### src/rtl/branch_cmp_pipe.sv
// Registered MIPS branch-condition resolver with valid/ready handshake and 2-entry skid buffer.
// Optional saturating result statistics when BCMP_STATS_EN is defined.
module branch_cmp_pipe #(
  parameter int unsigned DATA_W = 32,
  parameter int unsigned TAG_W  = 4,
  parameter int unsigned STAT_W = 16
) (
  input  logic              clk,
  input  logic              rst,
  input  logic              flush,
  input  logic              in_valid,
  output logic              in_ready,
  input  logic [2:0]        in_op,
  input  logic [DATA_W-1:0] in_rs,
  input  logic [DATA_W-1:0] in_rt,
  input  logic [TAG_W-1:0]  in_tag,
  output logic              out_valid,
  input  logic              out_ready,
  output logic              out_taken,
  output logic              out_ne,
  output logic [1:0]        out_sign,
  output logic [TAG_W-1:0]  out_tag
`ifdef BCMP_STATS_EN
  ,
  output logic [STAT_W-1:0] stat_taken,
  output logic [STAT_W-1:0] stat_total
`endif
);

  if (DATA_W < 2 || TAG_W < 1 || STAT_W < 1) begin : g_param_check
    $error("branch_cmp_pipe: DATA_W must be >= 2, TAG_W and STAT_W >= 1");
  end

  typedef enum logic [2:0] {
    OpBeq    = 3'b000,
    OpBne    = 3'b001,
    OpBlez   = 3'b010,
    OpBgtz   = 3'b011,
    OpBltz   = 3'b100,
    OpBgez   = 3'b101,
    OpAlways = 3'b110,
    OpNever  = 3'b111
  } op_e;

  typedef struct packed {
    logic             taken;
    logic             ne;
    logic [1:0]       sign;
    logic [TAG_W-1:0] tag;
  } res_t;

  logic cmp_ne, cmp_zero, cmp_neg;
  res_t cmp_res;

  always_comb begin
    cmp_ne   = (in_rs != in_rt);
    cmp_zero = (in_rs == '0);
    cmp_neg  = in_rs[DATA_W-1];

    cmp_res       = '0;
    cmp_res.ne    = cmp_ne;
    cmp_res.tag   = in_tag;
    cmp_res.sign  = cmp_zero ? 2'b00 : (cmp_neg ? 2'b10 : 2'b01);
    unique case (op_e'(in_op))
      OpBeq:    cmp_res.taken = !cmp_ne;
      OpBne:    cmp_res.taken = cmp_ne;
      OpBlez:   cmp_res.taken = cmp_zero | cmp_neg;
      OpBgtz:   cmp_res.taken = !cmp_zero & !cmp_neg;
      OpBltz:   cmp_res.taken = cmp_neg;
      OpBgez:   cmp_res.taken = !cmp_neg;
      OpAlways: cmp_res.taken = 1'b1;
      OpNever:  cmp_res.taken = 1'b0;
      default:  cmp_res.taken = 1'b0;
    endcase
  end

  logic or_valid_q, sk_valid_q, in_ready_q;
  res_t or_q, sk_q;
  logic accept, or_free;

  assign accept  = in_valid & in_ready_q;
  assign or_free = !or_valid_q | out_ready;

  // in_ready_q always mirrors !sk_valid_q, so SK is never full when a new request is accepted.
  always_ff @(posedge clk) begin
    if (rst) begin
      or_valid_q <= 1'b0;
      or_q       <= '0;
      sk_valid_q <= 1'b0;
      sk_q       <= '0;
      in_ready_q <= 1'b1;
    end else if (flush) begin
      or_valid_q <= 1'b0;
      sk_valid_q <= 1'b0;
      in_ready_q <= 1'b1;
    end else if (or_free) begin
      if (sk_valid_q) begin
        or_q       <= sk_q;
        or_valid_q <= 1'b1;
        sk_valid_q <= 1'b0;
        in_ready_q <= 1'b1;
      end else if (accept) begin
        or_q       <= cmp_res;
        or_valid_q <= 1'b1;
      end else begin
        or_valid_q <= 1'b0;
      end
    end else if (accept) begin
      sk_q       <= cmp_res;
      sk_valid_q <= 1'b1;
      in_ready_q <= 1'b0;
    end
  end

  assign in_ready  = in_ready_q;
  assign out_valid = or_valid_q;
  assign out_taken = or_q.taken;
  assign out_ne    = or_q.ne;
  assign out_sign  = or_q.sign;
  assign out_tag   = or_q.tag;

`ifdef BCMP_STATS_EN
  logic [STAT_W-1:0] stat_taken_q, stat_total_q;
  logic              out_hs;

  assign out_hs = or_valid_q & out_ready;

  // Counters survive flush; only rst clears them.
  always_ff @(posedge clk) begin
    if (rst) begin
      stat_taken_q <= '0;
      stat_total_q <= '0;
    end else if (out_hs) begin
      if (stat_total_q != '1) begin
        stat_total_q <= stat_total_q + 1'b1;
      end
      if (or_q.taken && (stat_taken_q != '1)) begin
        stat_taken_q <= stat_taken_q + 1'b1;
      end
    end
  end

  assign stat_taken = stat_taken_q;
  assign stat_total = stat_total_q;
`endif

endmodule

### config.mk
export PLATFORM = ihp-sg13g2
export DESIGN_NAME = branch_cmp_pipe
export DESIGN_NICKNAME = d
export VERILOG_FILES = /design/src/rtl/branch_cmp_pipe.sv
export SDC_FILE = /design/constraint.sdc
export NUM_CORES = 1
export LEC_CHECK = 0
export ABC_AREA = 1
export BUFFER_PORTS_ARGS = -buffer_cell sg13g2_buf_2
export CORE_MARGIN = 30
export CORE_UTILIZATION = 43
export CTS_CLUSTER_SIZE = 4
export DETAILED_ROUTE_END_ITERATION = 10
export GPL_TIMING_DRIVEN = 0
export PLACE_DENSITY = 0.77
export SYNTH_ARGS = -nofsm -noshare
export SYNTH_HDL_FRONTEND = slang
export SYNTH_SLANG_ARGS = --single-unit
### constraint.sdc
create_clock -name clk -period 1 [get_ports clk]
set_input_delay 0 -clock clk [delete_from_list [all_inputs] [get_ports clk]]
set_output_delay 0 -clock clk [all_outputs]
set_load 0.01 [all_outputs]
==> reports/metrics.cfg <==
[run_status]
outcome=finished, violations left
violated_checks=setup timing

[detailed_routing]
via_count=1627
remaining_drc_errors=0
metal3_length_um=3360
routed_wl_um=7870
drt_iter0_drc=52
vias_per_instance=4.81
antenna_left=0
wl_metal2_um=4340
routed_wire_length_per_instance_um=23.3
wl_metal4_um=155
drt_pre_antenna_iters=4

[die]
floorplan.die.height_um=140
initial_utilization_pct=43.4
core.rowCount=21
core-area_um2=6290
taps=0
die_width_um=140
io-pin-count=86
die_area_um2=19500

[worst_setup_path]
critical_path.endpoint=sk_q[0]$_SDFFE_PP0P_
worst-path-buf-inv=4
critical_path.max_fanout=4
path_delay_family=buffers and inverters
worstSetupStartpointType=flip-flop
critPathLaunch=out_valid$_SDFFE_PP0P_
r2r_setup_slack_ns=-0.01
timing_worst_setup_path_type=reg -> reg
r2r_end=sk_q[0]$_SDFFE_PP0P_
cp_num_cells=9
regToRegStartpoint=out_valid$_SDFFE_PP0P_
ff_to_ff_path_depth=9
critical_path_max_stage_delay_ns=0.19
crit_path_top_delay_cell=sg13g2_dfrbpq_1
timing.critical_path.to_type=flip-flop
critical_path.cell_chain=nor2b_2 -> inv_2 -> nor2_2 -> inv_2 -> nor2_2 -> buf_2 -> buf_1 -> o21ai_1 -> a21oi_1
cp.arrival_ns=1.07
worst-endpoint-required_ns=1.06

[logic_synthesis]
synth_cell_area_um2=2730
netlist_top_cells_area=sg13g2_dfrbpq_1, sg13g2_xnor2_1, sg13g2_nand2_1, sg13g2_nor2_1, sg13g2_a21oi_1
syn_avg_cell_area_um2=13.1
synth_top_area_share_pct=34.1
yosys_register_bits=19
synth_top_area_cell=sg13g2_dfrbpq_1
synth_cells=209
sequential_cell_area_fraction_in_the_yosys_report_pct=34.1
synth_cell_type_count=21
synthesis.yosys.warnings=1

[pwr]
design_power_total_mw=1.80
vdd.ir_drop.worst_v=0.00598
pwr_density_nw_per_um2=452
p_leak_nw=164

[clock_tree]
cts_tree=done
clk_latency_ns=0.18
h-tree-depth=2
cts.path.max_buffers=2
cts_buffers=5
clk_pin_slew_ns=0.05
cts-root-buf=sg13g2_buf_4
cts_sinks=19

[timing]
report.final.slew_viol_count=0
final_period_minus_worst_setup_slack_ns=1.01
finalWorstSetupSlack_ns=-0.0119
final-hold-violation-count=0
finalSetupViolations=2
worst_slew_margin_rel_pct=92.6
achievable-frequency_mhz=988
tightestPinTransition_ns=0.185
final.period_utilization_pct=101
rsz_0062_raised_after_global_routing=true
drv_fanout=0
fin_worst_skew_ns=0.0101

[global_route]
grt_max_degree=9
global_route.overflow_total=0
grt_pass1_vias=1677
grt_use_total_pct=5.42
grt_pass1_wl_um=11500
number_of_antenna_violations_at_the_first_check_in_global_routing=0

[layout]
areaGrowthSynthToFinish_pct=45.8
filler_cell_count=365
utilization_pct=63.3
layout.nets=413
mostFrequentLayoutCell=sg13g2_buf_2
layout.cells.most_common_list=sg13g2_buf_2, sg13g2_nand2_1, sg13g2_xnor2_1
number_of_diodes_added_for_antenna_fixing=0
drive_above_1_share_pct=38.2

[placed_design]
detailedPlacementHpwl_um=6750
port_buffers=85
place.gp.congestion=0.594

[flow_run]
timing.max_cap.violations=0

[min_path]
hold_path_class=in -> reg

cell usage after synthesis:
library cell     count
sg13g2_nand2_1      38
sg13g2_xnor2_1      32
sg13g2_nor2_1       30
sg13g2_a21oi_1      21
sg13g2_dfrbpq_1     19
sg13g2_o21ai_1      19
sg13g2_inv_1        15
sg13g2_nor2_2       12
sg13g2_nand2_2       4
sg13g2_nand3_1       4
sg13g2_inv_2         3
sg13g2_a21oi_2       2
sg13g2_buf_8         2
sg13g2_and2_1        1
sg13g2_buf_1         1
sg13g2_inv_8         1
sg13g2_nand3b_1      1
sg13g2_nor2b_1       1
sg13g2_nor3_1        1
sg13g2_nor3_2        1
sg13g2_tiehi         1
worst min path at each step:
stage | slack [ns] | end | from | cells after the start
final | 0.02 | sk_q[2]$_SDFFE_PP0P_ | in_tag[2] | 3
after global routing | 0.03 | sk_q[2]$_SDFFE_PP0P_ | in_tag[2] | 3
after CTS | 0.009 | sk_q[1]$_SDFFE_PP0P_ | in_tag[1] | 3
after detailed placement | 0.14 | out_taken$_SDFFE_PP0P_ | rst | 2
after global placement | 0.14 | out_taken$_SDFFE_PP0P_ | rst | 2
after floorplan | 0.05 | out_taken$_SDFFE_PP0P_ | rst | 1
registers in the layout, summed over array words and instances, names as in the netlist:
register    cells
sk_q            8
out_tag         4
out_sign        2
in_ready        1
out_ne          1
out_taken       1
out_valid       1
sk_valid_q      1
worst reg2reg max path, stage delays in order, from the launching register on:
cell and delay (ns):
sg13g2_dfrbpq_1 0.19, sg13g2_nor2b_2 0.12, sg13g2_inv_2 0.04, sg13g2_nor2_2 0.07, sg13g2_inv_2 0.04, sg13g2_nor2_2 0.09, sg13g2_buf_2 0.14, sg13g2_buf_1 0.08
sg13g2_o21ai_1 0.07, sg13g2_a21oi_1 0.07
logic make-up after synthesis:
group                  share of synthesized area, %
AND/OR/NAND/NOR                                27.8
flip-flops                                     34.1
buffers and inverters                          6.45
XOR/XNOR                                       17.0
AO/OA/AOI/OAI                                  14.4
other                                         0.266
metal layers:
metal / GRT usage, % / vias to the layer above / share of wire (%)
Metal1: - / 915 / -
Metal2: 13.9 / 683 / 55
Metal5: 0 / - / 0.038
Metal3: 8.40 / 27 / 43
Metal4: 0 / 2 / 2.0
what timing repair did:
action | 4_1_cts | 5_1_grt
endpoints found under the hold margin | 2 | 0
pin swaps | 2 | 6
setup buffers | 6 | 6
resized for setup | 12 | 9
endpoints found under the setup margin | 12 | 13
hold buffers | 2 | 0
cell type report:
cell class	instances	area (um2)	area share, %
tie	19	138	3.46
multi-input combinational	167	1630	41.0
timing repair buffer	103	994	25.0
buffer	3	54.4	1.37
clock buffer	7	87.1	2.19
clock inverter	1	5.44	0.137
sequential	19	934	23.5
inverter	19	134	3.37
per-stage QoR:
step,worst slack (ns),instances,instance area (um2),setup TNS [ns],hold WS [ns]
global placement,-0.188,312,3630,-0.792,0.138
CTS,0.00294,332,3890,0,0.00864
detailed placement,-0.291,316,3660,-1.98,0.141
floorplan,0.00111,227,2860,0,0.0499
global route,-0.0726,338,3980,-0.239,0.0329
finish,-0.0119,338,3980,-0.0162,0.0202
power by group:
group          internal, mW  switching, mW  total [mW]
logic                 0.187          0.162       0.349
registers              1.05        0.00869        1.06
clock network         0.209          0.179       0.388
(Power assumes the default switching activity.)
